--- src/rtl/rc4_pkg.sv ---
// RC4 phase sequencer shared types: FSM state enum, phase codes, default widths.
// Latency: n/a (types and constants only).
// Backpressure: n/a.
package rc4_pkg;

    localparam int ADDR_W = 8;   // S-memory address width (256 entries)
    localparam int DATA_W = 8;   // S-memory data width
    localparam int KEY_W  = 24;  // secret key width

    typedef enum logic [3:0] {
        ST_IDLE,
        ST_INIT_GO,
        ST_INIT_WAIT,
        ST_SHUF_GO,
        ST_SHUF_WAIT,
        ST_DEC_GO,
        ST_DEC_WAIT,
        ST_NEXT_KEY,
        ST_DONE,
        ST_FAIL
    } seq_state_t;

    typedef logic [1:0] phase_t;

    localparam phase_t PH_IDLE = 2'd0;
    localparam phase_t PH_INIT = 2'd1;
    localparam phase_t PH_SHUF = 2'd2;
    localparam phase_t PH_DEC  = 2'd3;

endpackage

--- src/rtl/rc4_phase_sequencer_if.sv ---
// Control and S-memory port bundle between the sequencer and its environment.
// Latency: n/a (wires only).
// Backpressure: none; start/fin are single-cycle pulses, no ready path.
// Modports: master = sequencer (drives control outputs and the muxed S port),
//           slave  = environment (top-level controls and the three phase FSMs).
interface rc4_phase_sequencer_if
    import rc4_pkg::*;
#(
    parameter int P_ADDR_W = ADDR_W,
    parameter int P_DATA_W = DATA_W,
    parameter int P_KEY_W  = KEY_W
);
    logic                start;
    logic [P_KEY_W-1:0]  key_in;
    logic                busy;
    logic                done;
    logic                fail;
    phase_t              phase;
    logic [P_KEY_W-1:0]  key;
    logic                init_start, shuf_start, dec_start;
    logic                init_fin, shuf_fin, dec_fin;
    logic                dec_ok;
    logic [P_ADDR_W-1:0] init_addr, shuf_addr, dec_addr;
    logic [P_DATA_W-1:0] init_wdata, shuf_wdata, dec_wdata;
    logic                init_wren, shuf_wren, dec_wren;
    logic [P_ADDR_W-1:0] s_addr;
    logic [P_DATA_W-1:0] s_wdata;
    logic                s_wren;

    modport master (
        input  start, key_in, init_fin, shuf_fin, dec_fin, dec_ok,
        input  init_addr, shuf_addr, dec_addr,
        input  init_wdata, shuf_wdata, dec_wdata,
        input  init_wren, shuf_wren, dec_wren,
        output busy, done, fail, phase, key,
        output init_start, shuf_start, dec_start,
        output s_addr, s_wdata, s_wren
    );

    modport slave (
        output start, key_in, init_fin, shuf_fin, dec_fin, dec_ok,
        output init_addr, shuf_addr, dec_addr,
        output init_wdata, shuf_wdata, dec_wdata,
        output init_wren, shuf_wren, dec_wren,
        input  busy, done, fail, phase, key,
        input  init_start, shuf_start, dec_start,
        input  s_addr, s_wdata, s_wren
    );

endinterface

--- src/rtl/s_mem_port_mux.sv ---
// Selects the active phase's S-memory port; idle phase drives zeros.
// Latency: combinational, zero cycles.
// Backpressure: none.
// Ports: i_phase select, i_{init,shuf,dec}_{addr,wdata,wren} sources, o_s_{addr,wdata,wren}.
module s_mem_port_mux
    import rc4_pkg::*;
(
    input  phase_t            i_phase,
    input  logic [ADDR_W-1:0] i_init_addr,
    input  logic [DATA_W-1:0] i_init_wdata,
    input  logic              i_init_wren,
    input  logic [ADDR_W-1:0] i_shuf_addr,
    input  logic [DATA_W-1:0] i_shuf_wdata,
    input  logic              i_shuf_wren,
    input  logic [ADDR_W-1:0] i_dec_addr,
    input  logic [DATA_W-1:0] i_dec_wdata,
    input  logic              i_dec_wren,
    output logic [ADDR_W-1:0] o_s_addr,
    output logic [DATA_W-1:0] o_s_wdata,
    output logic              o_s_wren
);

    always_comb begin
        o_s_addr  = '0;
        o_s_wdata = '0;
        o_s_wren  = 1'b0;
        case (i_phase)
            PH_INIT: begin
                o_s_addr  = i_init_addr;
                o_s_wdata = i_init_wdata;
                o_s_wren  = i_init_wren;
            end
            PH_SHUF: begin
                o_s_addr  = i_shuf_addr;
                o_s_wdata = i_shuf_wdata;
                o_s_wren  = i_shuf_wren;
            end
            PH_DEC: begin
                o_s_addr  = i_dec_addr;
                o_s_wdata = i_dec_wdata;
                o_s_wren  = i_dec_wren;
            end
            default: ;
        endcase
    end

endmodule

--- src/rtl/rc4_phase_sequencer.sv ---
// Runs S-init, key shuffle and decrypt phase FSMs in order and owns the S-memory port.
// Latency: accepted start or fin at edge t -> next phase start pulse in cycle t+1.
// Backpressure: none; start is ignored while busy, stray fins are ignored.
// Ports: clk, reset (async, active high), bus (rc4_phase_sequencer_if.master).
// Build option: RC4_KEY_SEARCH_EN retries successive keys up to KEY_MAX until dec_ok.
module rc4_phase_sequencer
    import rc4_pkg::*;
#(
    parameter logic [KEY_W-1:0] KEY_MAX = 24'h3FFFFF
)(
    input  logic                  clk,
    input  logic                  reset,
    rc4_phase_sequencer_if.master bus
);

    seq_state_t       r_state;
    seq_state_t       w_next;
    logic [KEY_W-1:0] r_key;
    logic             w_accept;
    phase_t           w_phase;
    logic             w_busy;

    // Start is only honoured from the three resting states.
    assign w_accept = bus.start &&
                      (r_state == ST_IDLE || r_state == ST_DONE || r_state == ST_FAIL);

    always_ff @(posedge clk or posedge reset) begin
        if (reset) begin
            r_state <= ST_IDLE;
            r_key   <= '0;
        end else begin
            r_state <= w_next;
            if (w_accept) begin
                r_key <= bus.key_in;
            end
`ifdef RC4_KEY_SEARCH_EN
            else if (r_state == ST_NEXT_KEY) begin
                r_key <= r_key + KEY_W'(1);
            end
`endif
        end
    end

    always_comb begin
        w_next = r_state;
        case (r_state)
            ST_IDLE, ST_DONE, ST_FAIL: if (bus.start) w_next = ST_INIT_GO;
            ST_INIT_GO:   w_next = ST_INIT_WAIT;
            ST_INIT_WAIT: if (bus.init_fin) w_next = ST_SHUF_GO;
            ST_SHUF_GO:   w_next = ST_SHUF_WAIT;
            ST_SHUF_WAIT: if (bus.shuf_fin) w_next = ST_DEC_GO;
            ST_DEC_GO:    w_next = ST_DEC_WAIT;
            ST_DEC_WAIT: begin
                if (bus.dec_fin) begin
`ifdef RC4_KEY_SEARCH_EN
                    // KEY_MAX is checked before incrementing so the key never wraps.
                    if (bus.dec_ok)            w_next = ST_DONE;
                    else if (r_key == KEY_MAX) w_next = ST_FAIL;
                    else                       w_next = ST_NEXT_KEY;
`else
                    w_next = ST_DONE;
`endif
                end
            end
            ST_NEXT_KEY:  w_next = ST_INIT_GO;
            default:      w_next = ST_IDLE;
        endcase
    end

    // GO and WAIT of a phase share the phase code, so the memory port is
    // handed over in the GO cycle already.
    always_comb begin
        w_phase = PH_IDLE;
        case (r_state)
            ST_INIT_GO, ST_INIT_WAIT: w_phase = PH_INIT;
            ST_SHUF_GO, ST_SHUF_WAIT: w_phase = PH_SHUF;
            ST_DEC_GO,  ST_DEC_WAIT:  w_phase = PH_DEC;
            default:                  w_phase = PH_IDLE;
        endcase
    end

    assign w_busy = !(r_state == ST_IDLE || r_state == ST_DONE || r_state == ST_FAIL);

    assign bus.busy       = w_busy;
    assign bus.done       = (r_state == ST_DONE);
`ifdef RC4_KEY_SEARCH_EN
    assign bus.fail       = (r_state == ST_FAIL);
`else
    assign bus.fail       = 1'b0;
    // dec_ok and KEY_MAX only matter when key search is built in.
    logic w_unused;
    assign w_unused = bus.dec_ok ^ (^KEY_MAX);
`endif
    assign bus.phase      = w_phase;
    assign bus.key        = r_key;
    assign bus.init_start = (r_state == ST_INIT_GO);
    assign bus.shuf_start = (r_state == ST_SHUF_GO);
    assign bus.dec_start  = (r_state == ST_DEC_GO);

    s_mem_port_mux u_s_mem_port_mux (
        .i_phase      (w_phase),
        .i_init_addr  (bus.init_addr),
        .i_init_wdata (bus.init_wdata),
        .i_init_wren  (bus.init_wren),
        .i_shuf_addr  (bus.shuf_addr),
        .i_shuf_wdata (bus.shuf_wdata),
        .i_shuf_wren  (bus.shuf_wren),
        .i_dec_addr   (bus.dec_addr),
        .i_dec_wdata  (bus.dec_wdata),
        .i_dec_wren   (bus.dec_wren),
        .o_s_addr     (bus.s_addr),
        .o_s_wdata    (bus.s_wdata),
        .o_s_wren     (bus.s_wren)
    );

endmodule

--- src/flat_wrapper.sv ---
// flat-port wrapper written by rule: the top's interface ports become plain ports
module rc4_phase_sequencer_flat import rc4_pkg::*;
#(
    parameter logic [KEY_W-1:0] KEY_MAX = 24'h3FFFFF
)
  (clk, reset, bus_start, bus_key_in, bus_init_fin, bus_shuf_fin, bus_dec_fin, bus_dec_ok, bus_init_addr, bus_shuf_addr, bus_dec_addr, bus_init_wdata, bus_shuf_wdata, bus_dec_wdata, bus_init_wren, bus_shuf_wren, bus_dec_wren, bus_busy, bus_done, bus_fail, bus_phase, bus_key, bus_init_start, bus_shuf_start, bus_dec_start, bus_s_addr, bus_s_wdata, bus_s_wren);
  rc4_phase_sequencer_if bus_i ();
  input  logic clk;
  input  logic reset;
  input wire logic [$bits(bus_i.start)-1:0] bus_start;
  input wire logic [$bits(bus_i.key_in)-1:0] bus_key_in;
  input wire logic [$bits(bus_i.init_fin)-1:0] bus_init_fin;
  input wire logic [$bits(bus_i.shuf_fin)-1:0] bus_shuf_fin;
  input wire logic [$bits(bus_i.dec_fin)-1:0] bus_dec_fin;
  input wire logic [$bits(bus_i.dec_ok)-1:0] bus_dec_ok;
  input wire logic [$bits(bus_i.init_addr)-1:0] bus_init_addr;
  input wire logic [$bits(bus_i.shuf_addr)-1:0] bus_shuf_addr;
  input wire logic [$bits(bus_i.dec_addr)-1:0] bus_dec_addr;
  input wire logic [$bits(bus_i.init_wdata)-1:0] bus_init_wdata;
  input wire logic [$bits(bus_i.shuf_wdata)-1:0] bus_shuf_wdata;
  input wire logic [$bits(bus_i.dec_wdata)-1:0] bus_dec_wdata;
  input wire logic [$bits(bus_i.init_wren)-1:0] bus_init_wren;
  input wire logic [$bits(bus_i.shuf_wren)-1:0] bus_shuf_wren;
  input wire logic [$bits(bus_i.dec_wren)-1:0] bus_dec_wren;
  output wire logic [$bits(bus_i.busy)-1:0] bus_busy;
  output wire logic [$bits(bus_i.done)-1:0] bus_done;
  output wire logic [$bits(bus_i.fail)-1:0] bus_fail;
  output wire logic [$bits(bus_i.phase)-1:0] bus_phase;
  output wire logic [$bits(bus_i.key)-1:0] bus_key;
  output wire logic [$bits(bus_i.init_start)-1:0] bus_init_start;
  output wire logic [$bits(bus_i.shuf_start)-1:0] bus_shuf_start;
  output wire logic [$bits(bus_i.dec_start)-1:0] bus_dec_start;
  output wire logic [$bits(bus_i.s_addr)-1:0] bus_s_addr;
  output wire logic [$bits(bus_i.s_wdata)-1:0] bus_s_wdata;
  output wire logic [$bits(bus_i.s_wren)-1:0] bus_s_wren;
  assign bus_i.start = bus_start;
  assign bus_i.key_in = bus_key_in;
  assign bus_i.init_fin = bus_init_fin;
  assign bus_i.shuf_fin = bus_shuf_fin;
  assign bus_i.dec_fin = bus_dec_fin;
  assign bus_i.dec_ok = bus_dec_ok;
  assign bus_i.init_addr = bus_init_addr;
  assign bus_i.shuf_addr = bus_shuf_addr;
  assign bus_i.dec_addr = bus_dec_addr;
  assign bus_i.init_wdata = bus_init_wdata;
  assign bus_i.shuf_wdata = bus_shuf_wdata;
  assign bus_i.dec_wdata = bus_dec_wdata;
  assign bus_i.init_wren = bus_init_wren;
  assign bus_i.shuf_wren = bus_shuf_wren;
  assign bus_i.dec_wren = bus_dec_wren;
  assign bus_busy = bus_i.busy;
  assign bus_done = bus_i.done;
  assign bus_fail = bus_i.fail;
  assign bus_phase = bus_i.phase;
  assign bus_key = bus_i.key;
  assign bus_init_start = bus_i.init_start;
  assign bus_shuf_start = bus_i.shuf_start;
  assign bus_dec_start = bus_i.dec_start;
  assign bus_s_addr = bus_i.s_addr;
  assign bus_s_wdata = bus_i.s_wdata;
  assign bus_s_wren = bus_i.s_wren;
  rc4_phase_sequencer #(.KEY_MAX(KEY_MAX)) u_core (.clk(clk), .reset(reset), .bus(bus_i));
endmodule
--- config.mk ---
export PLATFORM = ihp-sg13g2
export DESIGN_NAME = rc4_phase_sequencer_flat
export DESIGN_NICKNAME = d
export VERILOG_FILES = /design/src/rtl/rc4_pkg.sv /design/src/rtl/rc4_phase_sequencer_if.sv /design/src/rtl/s_mem_port_mux.sv /design/src/rtl/rc4_phase_sequencer.sv /design/src/flat_wrapper.sv
export SDC_FILE = /design/constraint.sdc
export NUM_CORES = 1
export LEC_CHECK = 0
export ABC_AREA = 1
export BUFFER_PORTS_ARGS = -buffer_cell sg13g2_buf_2
export CORE_MARGIN = 24
export CORE_UTILIZATION = 37
export DETAILED_ROUTE_END_ITERATION = 16
export PLACE_DENSITY = 0.71
export SETUP_SLACK_MARGIN = 0.15
export SLEW_MARGIN = 20
export SYNTH_ARGS = -nofsm -noshare
export SYNTH_HDL_FRONTEND = slang
export SYNTH_SLANG_ARGS = --single-unit
--- constraint.sdc ---
create_clock -name clk -period 2.2 [get_ports clk]
set_input_delay 0.33 -clock clk [delete_from_list [all_inputs] [get_ports clk]]
set_output_delay 0.33 -clock clk [all_outputs]
set_load 0.01 [all_outputs]
Word-level counts from Yosys, hierarchy flattened

Index checks and enable logic that the tools add are counted.

Equal/unequal tests: 16
Multiplexer cells: 9
Reduce and logical (&&, ||, !) cells: 10

Operator list:

| cell                                                                   | count |
|---|---|
| 8-bit case mux with 3 select lines                                     | 2 |
| 4-bit case mux with 8 select lines                                     | 1 |
| 4-bit by 3-bit equality test with 1-bit output (second input constant) | 4 |
| 4-bit two-way mux                                                      | 4 |
| 4-bit by 2-bit equality test with 1-bit output (second input constant) | 2 |
| 4-bit equality test (second input constant)                            | 2 |
| 2-bit inequality test (second input constant)                          | 4 |
| 2-bit case mux with 3 select lines                                     | 1 |
| 2-bit OR reduction                                                     | 3 |
| 2-bit equality test (second input constant)                            | 2 |
| 4-bit by 1-bit equality test with 1-bit output (second input constant) | 1 |
| 4-bit logical NOT                                                      | 1 |
| 4-bit AND reduction                                                    | 1 |
| 1-bit case mux with 3 select lines                                     | 1 |
| 3-bit OR reduction                                                     | 1 |
| 2-bit by 1-bit equality test with 1-bit output (second input constant) | 1 |
| 1-bit logical OR                                                       | 2 |
| 1-bit logical AND                                                      | 1 |
| 1-bit logical NOT                                                      | 1 |

Register bits: 28

Longest topological paths before layout

Gate-level depths: netlist of run 1.

Depth in word-level cells: 5
Mapped depth: 8
Depth with buffers taken out: 8

Hierarchy

A second synthesis of run 1 with hierarchy kept.

Cells, all modules: 202
Area, all modules: 3345.8 µm²

Modules (own cells, without submodules):

| module              | times used | cells an instance | area each (µm²) |
|---|---|---|---|
| rc4_phase_sequencer | 1          | 122               | 2375.0 |
| s_mem_port_mux      | 1          | 80                | 970.7 |

Worst setup path before layout of run 1

Ideal clock, no wire load.

Path type: reg-to-output
Start: register u_core.r_state[2]
End: output port bus_s_addr[0]
Data arrival time: 777 ps
Required time: 1870 ps
Path slack: 1093 ps
Cell stages (with the launch flop): 8
Buffers on the path: 1
Cells stage by stage: dfrbpq_1 inv_4 nor2_2 nand2_1 nand2_2 buf_8 nand2_1 nand3_1

Word-level cells in the longest chain between the ends: 5
Elaborated cells between the ends (all ways): 14
Those cells by class: 9 x eq/ne; 2 x mux; 3 x reduce/logical

Ends and longest elaborated chain:

| what                                                                                         | RTL line                  | source |
|---|---|---|
| start: declaration                                                                           | rc4_phase_sequencer.sv:16 | `seq_state_t r_state;` |
| start signal: assignment                                                                     | rc4_phase_sequencer.sv:32 | `r_state <= w_next;` |
| 4-bit by 3-bit equality test with 1-bit output, or another cell as far along                 | rc4_phase_sequencer.sv:74 | `case (r_state)` |
| 2-bit OR reduction                                                                           | rc4_phase_sequencer.sv:74 |  |
| 2-bit case mux with 3 select lines *                                                         | rc4_phase_sequencer.sv:74 |  |
| 2-bit equality test / 2-bit by 1-bit equality test with 1-bit output (equally long branches) | s_mem_port_mux.sv:27      | `case (i_phase)` |
| 8-bit case mux with 3 select lines *                                                         | s_mem_port_mux.sv:27      |  |
| end: declaration                                                                             | flat_wrapper.sv:33        | `output wire logic [$bits(bus_i.s_addr)-1:0] bus_s_addr;` |

Mark *: on every way between the ends. The rest lies on a longest branch, timed or not.

Worst setup path in the final report of run 1

Start: register u_core.r_state[2]
End: output port bus_s_addr[4]

Same word-level chain as after synthesis.

==> results.txt, run 1 <==
period utilisation layout = 0.7211
max-fanout violation count = 0
main flop type after synthesis = dfrbpq_1
hold violation total from the final report = 0
total setup buffers inserted after CTS = 0
CTS Buf Count = 5
crit path capture type = output pin
CP Launch Point = u_core.r_state[2]
Area Overhead vs Synth = 39.46%
first-pass GRT wire length = 13000 um
post-CTS sizing = 0
CP Class = flip-flop to output pin
Setup violations, final = 0
Max IR drop VDD = 6.215 mV
cts hold-fix bufs = 0
Final Instance Area = 4226 sq um
Leak = 253.9 nW
combinational cell fraction of total power = 0.491
Metal4 track demand over resource = 0
post-synth top area cell = dfrbpq_1
Longest Clk Path Bufs = 2
synthesis-stage register bit count = 28
CTS root buf = buf_4
Global Route Metal3 Usage = 0.09675
Worst Tran Pin Value = 380.6 ps
reg-to-reg setup timing slack = 920 ps
overall die width = 138.5 um
hold_sp = u_core.bus.key[4]
Switch Pwr = 0.8520 mW
I/O Buffers = 128
largest net degree at the start of global routing = 9
Post-route DRC = 0
Worst Path Arrival = 1260 ps
Switching Share = 0.3295
Distinct cells, synth = 18
hold_ws = 319.0 ps
Iter 0 DRT Violations = 63
Int Pwr = 1.734 mW
WL final = 8799 um
outcome = complete, no violations
most used routing layer = Metal2
vias in the first global route = 1808
Syn Nets = 277
clock-pin slew on the worst setup and hold paths = 40 ps
clock share of power = 0.070
H-tree level count = 2
Worst setup SP type = flip-flop
wire per inst = 26.27 um
Detailed Place HPWL = 7767 um
max_cap viols = 0
detail-routed via count per cell = 4.943
Hold WC Path Type = flip-flop to flip-flop
insertion delay to the later sink of the worst-skew pair = 190 ps
Fillers = 451
Die Area = 19180 sq um
synth top area cells = dfrbpq_1, nand2_1, mux2_1, nand3_1, buf_8
initial antenna violation count = 0
clk sinks = 28
sequential area share after synthesis = 0.4527
clock period minus worst slack = 1586 ps
antenna viol nets, final = 0
Initial Util = 0.3862
RSZ-0062 raised after global routing = false
pwr/cell area = 611.9 nW/um^2
Crit Path Max Fanout = 8
# diodes = 0
grt total ovfl = 0
relative slew slack = 0.8482
RD Place Congestion = 0.6291
max-slew violation count = 0
placed cell area = 4153 sq um
CTS tree = built
vias = 1656
most instantiated cells after synthesis = nand2_1, dfrbpq_1, mux2_1
drt first pass iters = 4
CP required = 1870 ps
grt Metal2 use = 0.1576
Mapped Cells = 195
final net count = 419
share of layout cells above drive strength 1 = 0.4448
IO Count = 131
Flop pwr share = 0.439
R2R Path Start = u_core.r_state[2]
setup TNS = 0 ps
Worst Skew = 4.999 ps
core region area = 7845 sq um
post-synth top area share = 0.4527
All-Layer GR Usage = 0.06185
fmax = 630.4 MHz
Mean Syn Cell Area = 15.54 sq um
cell area after synthesis = 3030 sq um
Die H = 138.5 um
Yosys warnings = 1
top-count cell post-synth = nand2_1
Tapcells = 0
# rows = 23
worst max-delay path: stages (launching register included):
cell and delay [ps]:
dfrbpq_1 300, inv_4 60, nor2_2 110, nand2_1 110, nand2_2 100, buf_1 180
nand2_1 80, nand3_1 50, buf_2 90
layout by cell type (no fill, tap or decap), drive strengths merged:
| cell type | Yosys | routed |
|---|---|---|
| a22oi | 1 | 1 |
| and2 | 1 | 1 |
| buf | 7 | 147 |
| dfrbpq | 28 | 28 |
| inv | 15 | 15 |
| mux2 | 24 | 24 |
| nand2 | 83 | 83 |
| nand3 | 22 | 22 |
| nand3b | 2 | 2 |
| nor2 | 9 | 9 |
| nor3 | 1 | 1 |
| nor4 | 1 | 1 |
| tielo | 1 | 1 |
final timing paths:
| check | endpoint | cells past startpoint |
|---|---|---|
| hold / removal | u_core.bus.key[4] | 1 |
| hold reg to reg | u_core.bus.key[4] | 1 |
| max in group asynchronous | u_core.bus.key[1] | 4 |
| setup reg to reg | u_core.bus.key[18] | 4 |
| min in group asynchronous | u_core.bus.key[15] | 2 |
| setup / recovery | bus_s_addr[4] | 8 |
per-stage QoR:
step	utilization	power, mW	cells	setup WS [ps]
floorplan	-	1.912	195	1093
global placement	0.5294	2.421	330	805.1
detailed placement	0.5294	2.436	330	815.2
CTS	0.5386	2.623	335	597.9
global route	0.5386	2.792	335	466.3
finish	0.5386	2.586	335	613.7
power by group through the flow:
| stage | registers (mW) | clock network [mW] | logic [mW] |
|---|---|---|---|
| after floorplan | 1.18 | 0 | 0.735 |
| after global placement | 1.14 | 0 | 1.28 |
| after detailed placement | 1.15 | 0 | 1.29 |
| after CTS | 1.14 | 0.189 | 1.29 |
| after global routing | 1.16 | 0.207 | 1.42 |
| final | 1.14 | 0.182 | 1.27 |
logic make-up (layout without fill, tap and decap cells):
kind of cell	Yosys count	in the layout	synth area share
simple gates	119	119	0.3210
flops	28	28	0.4527
mux	24	24	0.1437
buf+inv	22	162	0.07665
other cells	1	1	0.002395
compound gates	1	1	0.003580
flip-flops by register name, summed over array words and instances, names as in the netlist:
name            flops
u_core.bus.key     24
u_core.r_state      4
layout make-up:
| type | count | area (sq um) | share of cell area |
|---|---|---|---|
| tie | 1 | 7.258 | 0.001717 |
| clock buffer | 5 | 72.58 | 0.01717 |
| multi-input combinational | 144 | 1419 | 0.3358 |
| sequential | 28 | 1372 | 0.3246 |
| inverter | 15 | 92.53 | 0.02190 |
| timing repair buffer | 142 | 1263 | 0.2988 |
per-layer routing:
layer   routed length, um  up-vias
Metal5                  0        -
Metal4                 82        0
Metal3               3710       18
Metal2               5006      712
Metal1                  -      926
Power figures use the tool's default switching activity.
==> run 2: changes to the inputs <==
ABC_AREA = 0   (was 1)
PLACE_DENSITY = 0.72   (was 0.71)
clock period = 1.6 ns   (was 2.2 ns; I/O delays follow)
==> run 2 against run 1 <==
Clock-buffer cell count unchanged. Worst setup slack got worse by 400 ps. Sequential power increased by 36%. Non-clock buffer count increased by 18. Largest cell class is now non-clock buffers. Combinational power increased by 61%. Critical path type unchanged.
==> results.txt, run 2 <==
Longest Clk Path Bufs = 2
detail-routed via count per cell = 5.042
reg-to-reg setup timing slack = 350 ps
cell area after synthesis = 2856 sq um
Initial Util = 0.3910
relative slew slack = 0.8821
antenna viol nets, final = 0
outcome = complete, no violations
CP Class = flip-flop to output pin
CTS tree = built
CP endpoint = bus_s_wdata[4]
I/O Buffers = 128
most frequent cells in the layout = buf_2, mux2_1, dfrbpq_1, inv_1, o21ai_1
core region area = 7305 sq um
pwr/cell area = 910.9 nW/um^2
Worst Path Arrival = 1150 ps
fin util = 0.5770
CP Cell Sequence = buf_4 -> inv_1 -> nor2_2 -> a21oi_2 -> buf_1 -> buf_1 -> o21ai_1 -> buf_2
Yosys warnings = 1
# diodes = 0
# rows = 22
Distinct cells, synth = 26
IO Count = 131
Hold WC Path Type = input port to flip-flop
CTS root buf = buf_4
cts hold-fix bufs = 0
CTS Buf Count = 5
Reg2Reg Capture Point = u_core.bus.key[14]
most instantiated cells after synthesis = dfrbpq_1, mux2_1, inv_1
register area = 1377 sq um
WL Metal3 = 3625 um
fmax = 721.2 MHz
Worst Skew = 3.844 ps
final net count = 394
main flop type after synthesis = dfrbpq_1
Die Area = 18460 sq um
Tapcells = 0
clock-pin slew on the worst setup and hold paths = 50 ps
WL final = 8824 um
Detailed Place HPWL = 7640 um
period utilisation layout = 0.8666
most used cell, CP = buf_1
Mapped Cells = 157
reg2reg path depth = 6
Iter 0 DRT Violations = 89
drt first pass iters = 4
wire per inst = 28.46 um
clk sinks = 28
Worst path max stage delay = 200 ps
Max IR drop VDD = 3.836 mV
All-Layer GR Usage = 0.06138
Worst setup SP type = flip-flop
largest net degree at the start of global routing = 9
Syn Nets = 239
crit path capture type = output pin
grt total ovfl = 0
post-synth top area cell = dfrbpq_1
Post-route DRC = 0
R2R Path Start = u_core.r_state[3]
Worst Setup Slack post-DPL = 233.4 ps
most common cell after layout, fill and taps aside = buf_2
max-slew violation count = 0
max-fanout violation count = 0
Fillers = 409
CP Launch Point = u_core.r_state[2]
Die H = 135.9 um
sequential area share after synthesis = 0.4804
first-pass GRT wire length = 12140 um
RD Place Congestion = 0.5967
max_cap viols = 0
slack of the critical path = 213.5 ps
clock period minus worst slack = 1387 ps
H-tree level count = 2
vias = 1563
share of layout cells above drive strength 1 = 0.5097
synth top area cells = dfrbpq_1, mux2_1, a22oi_1, o21ai_1, buf_8
CP max stage cell = dfrbpq_2
Final Instance Area = 4215 sq um
Leak = 223.6 nW
WL Metal4 = 112 um
Metal2 Wirelength = 5086 um
Largest register FFs = 24
setup TNS = 0 ps
Setup violations, final = 0
insertion delay to the later sink of the worst-skew pair = 190 ps
top-count cell post-synth = dfrbpq_1
Area Overhead vs Synth = 47.59%
CP required = 1360 ps
Worst Tran Pin Value = 295.7 ps
hold violation total from the final report = 0
vias in the first global route = 1599
synthesis-stage register bit count = 28
Mean Syn Cell Area = 18.19 sq um
Crit Path Max Fanout = 8
post-synth top area share = 0.4804
initial antenna violation count = 0
multi-input logic area = 1150 sq um
RSZ-0062 raised after global routing = false
overall die width = 135.9 um
placed cell area = 3974 sq um
-- run 2: changes by cell type in the layout (fill, tap and decap cells not counted), sizes merged, moves of 3 or more --
cell	before	now
nand2	83	3
buf	147	165
nor2	9	5
inv	15	22
a21oi	0	3
nand3	22	4
o21ai	0	19
nand2b	0	4
nor2b	0	5
a22oi	1	18
-- run 2: timing repair --
action / in CTS / in global routing
pin swaps: 1 / 2
gates resized for setup: 6 / 13
endpoints found under the setup margin: 18 / 25
setup buffers: 4 / 8
-- run 2: power breakdown --
part / total, mW / switching (mW) / internal [mW]
sequential: 1.55 / 0.121 / 1.43
clock: 0.247 / 0.131 / 0.115
combinational: 2.05 / 0.979 / 1.07
total: 3.84 / 1.23 / 2.61
-- run 2: area by class of cell --
type	instances	area share
sequential	28	0.3267
tie	1	0.001722
clock buffer	5	0.01722
inverter	22	0.02841
multi-input combinational	94	0.2729
timing repair buffer	160	0.3530
-- run 2: how the worst min path moves through the flow --
| stage | slack (ps) | end | start | depth (start not counted) |
|---|---|---|---|---|
| floorplan | 310 | u_core.r_state[1] | u_core.r_state[3] | 2 |
| global placement | 310 | u_core.bus.key[13] | u_core.bus.key[13] | 1 |
| detailed placement | 310 | u_core.bus.key[10] | u_core.bus.key[10] | 1 |
| CTS | 230 | u_core.bus.key[21] | bus_key_in[21] | 2 |
| global route | 220 | u_core.bus.key[21] | bus_key_in[21] | 2 |
| finish | 240 | u_core.bus.key[8] | bus_key_in[8] | 2 |
-- run 2: cell families after synthesis --
group,Yosys count,synth area share
buf+inv,34,0.1182
other cells,1,0.002542
flops,28,0.4804
simple gates,27,0.08960
mux,25,0.1589
compound gates,41,0.1453
xor+xnor,1,0.005084
-- run 2: worst max-delay path: cells and delay by family, from the launching register on --
| kind | cells | cell delay (ps) |
|---|---|---|
| compound gates | 2 | 200 |
| simple gates | 1 | 60 |
| flops | 1 | 200 |
| buf+inv | 5 | 480 |
-- run 2: per-stage QoR --
stage	cells	power, mW	hold WS (ps)
after detailed placement	293	3.423	310.1
after global placement	293	3.382	307.8
after CTS	302	3.732	229.2
final	310	3.839	238.2
after global routing	310	4.083	222.6
after floorplan	157	2.675	314.5
-- run 2: metal layers --
| metal | part of all wire | vias up | global-route usage |
|---|---|---|---|
| Metal5 | 0 | - | 0 |
| Metal3 | 0.41 | 20 | 0.08767 |
| Metal4 | 0.013 | 0 | 0 |
| Metal2 | 0.58 | 671 | 0.1674 |
| Metal1 | - | 872 | - |
==> run 3: changes to the inputs <==
BUFFER_PORTS_ARGS = -buffer_cell sg13g2_buf_4   (was -buffer_cell sg13g2_buf_2)
==> run 3 against run 2 <==
Die area unchanged. Wire length up 8.9%. Core utilization up 9.4 points. Clock skew up 1.8 ps. Flip-flop and latch count unchanged. Final cell count up 1.3%. Fmax up 1.1%. Via count up 2.2%. Combinational power up 18%. Sequential power about the same.
==> results.txt, run 3 (synthesis gave the netlist of run 2 again) <==
CTS Buf Count = 5
WL Metal4 = 90 um
max_cap viols = 0
antenna viol nets, final = 0
Hold WC Path Type = input port to flip-flop
most frequent cells in the layout = buf_4, mux2_1, dfrbpq_1, inv_1, buf_1
Largest register FFs = 24
most used cell, CP = buf_4
CP max stage cell = dfrbpq_2
grt total ovfl = 0
crit path capture type = output pin
vias in the first global route = 1570
most common cell after layout, fill and taps aside = buf_4
Final Instance Area = 4901 sq um
CP required = 1360 ps
Worst setup SP type = flip-flop
Die Area = 18460 sq um
Metal2 Wirelength = 5628 um
Initial Util = 0.3910
Worst Path Arrival = 1130 ps
final net count = 398
wire per inst = 30.60 um
fmax = 729.2 MHz
overall die width = 135.9 um
hold path cells = 2
R2R Path Start = u_core.r_state[3]
H-tree level count = 2
drt first pass iters = 4
WL Metal3 = 3888 um
CTS root buf = buf_4
vias = 1598
CP Cell Sequence = buf_2 -> nand2b_2 -> nor2b_2 -> a21oi_2 -> buf_4 -> o21ai_1 -> buf_4
CTS tree = built
period utilisation layout = 0.8572
max-fanout violation count = 0
Layout Cells excl Fill = 314
placed cell area = 4634 sq um
clock-pin slew on the worst setup and hold paths = 50 ps
Tapcells = 0
insertion delay to the later sink of the worst-skew pair = 190 ps
Max IR drop VDD = 8.546 mV
cts hold-fix bufs = 0
Worst Hold End = u_core.bus.key[8]
Worst Tran Pin Value = 293.6 ps
RD Place Congestion = 0.6124
reg-to-reg setup timing slack = 330 ps
Setup violations, final = 0
Reg2Reg Capture Point = u_core.bus.key[16]
initial antenna violation count = 0
largest net degree at the start of global routing = 9
IO Count = 131
Die H = 135.9 um
pwr/cell area = 861.7 nW/um^2
Longest Clk Path Bufs = 2
clk sinks = 28
relative slew slack = 0.8829
setup TNS = 0 ps
detail-routed via count per cell = 5.089
reg2reg path depth = 6
Leak = 199.0 nW
Worst Skew = 5.693 ps
# rows = 22
All-Layer GR Usage = 0.06754
Crit Path Max Fanout = 7
RSZ-0062 raised after global routing = true
Post-route DRC = 0
core region area = 7305 sq um
Detailed Place HPWL = 8431 um
max-slew violation count = 0
WL final = 9607 um
first-pass GRT wire length = 13130 um
share of layout cells above drive strength 1 = 0.5032
Iter 0 DRT Violations = 119
Placed Instances = 291
# diodes = 0
Worst path max stage delay = 210 ps
Area Overhead vs Synth = 71.60%
clock period minus worst slack = 1371 ps
CP Class = flip-flop to output pin
hold violation total from the final report = 0
hold_sp = bus_key_in[8]
I/O Buffers = 128
outcome = complete, no violations
run 3: changes by cell type in the layout (fill, tap and decap cells not counted), sizes merged:
cell,previous run,this run
buf,165,169
run 3: power by group:
group	total, mW	switching (mW)	internal, mW
Clock	0.251	0.135	0.116
Sequential	1.56	0.132	1.43
Combinational	2.41	1.02	1.40
run 3: through the flow:
step	hold WS [ps]	util	total power, mW	setup slack [ps]
after floorplan	314.5	-	2.675	558.2
after global routing	219.4	0.6709	4.496	107.4
after CTS	228.8	0.6525	4.124	156.7
final	234.4	0.6709	4.223	228.5
after global placement	311.2	0.6344	3.766	289.7
after detailed placement	312.8	0.6344	3.805	280.4
run 3: worst max-delay path by stage:
stage	from	end	slack [ps]	cells past startpoint
5_1_grt	u_core.r_state[1]	bus_s_wdata[4]	110	6
4_1_cts	u_core.r_state[2]	bus_s_wdata[5]	160	6
2_1_floorplan	u_core.r_state[0]	bus_s_addr[0]	560	6
6_report	u_core.r_state[3]	bus_s_addr[6]	230	7
3_3_place_gp	u_core.r_state[2]	bus_s_wdata[3]	290	7
3_5_place_dp	u_core.r_state[2]	bus_s_addr[7]	280	7
run 3: critical path: cells and delay by family, from the launching register on:
family | cells | cell delay [ps]
compound gates | 2 | 170
flops | 1 | 210
simple gates | 2 | 220
buf+inv | 3 | 330
run 3: area by class of cell:
class                      count  area, sq um
sequential                    28         1379
clock buffer                   5        72.58
timing repair buffer         164         2175
fill                         363         2404
tie                            1        7.258
multi-input combinational     94         1147
inverter                      22        119.8
run 3: metal layers:
layer | vias up | track usage | share of wire
Metal5 | - | 0 | 0
Metal4 | 0 | 0 | 0.0094
Metal3 | 16 | 0.09295 | 0.40
Metal2 | 704 | 0.1888 | 0.59
Metal1 | 878 | - | -
run 3: timing repair:
action | in CTS | in global routing
endpoints found under the setup margin | 14 | 18
gates resized for setup | 7 | 12
pin swaps | 1 | 5
setup buffers | 5 | 13
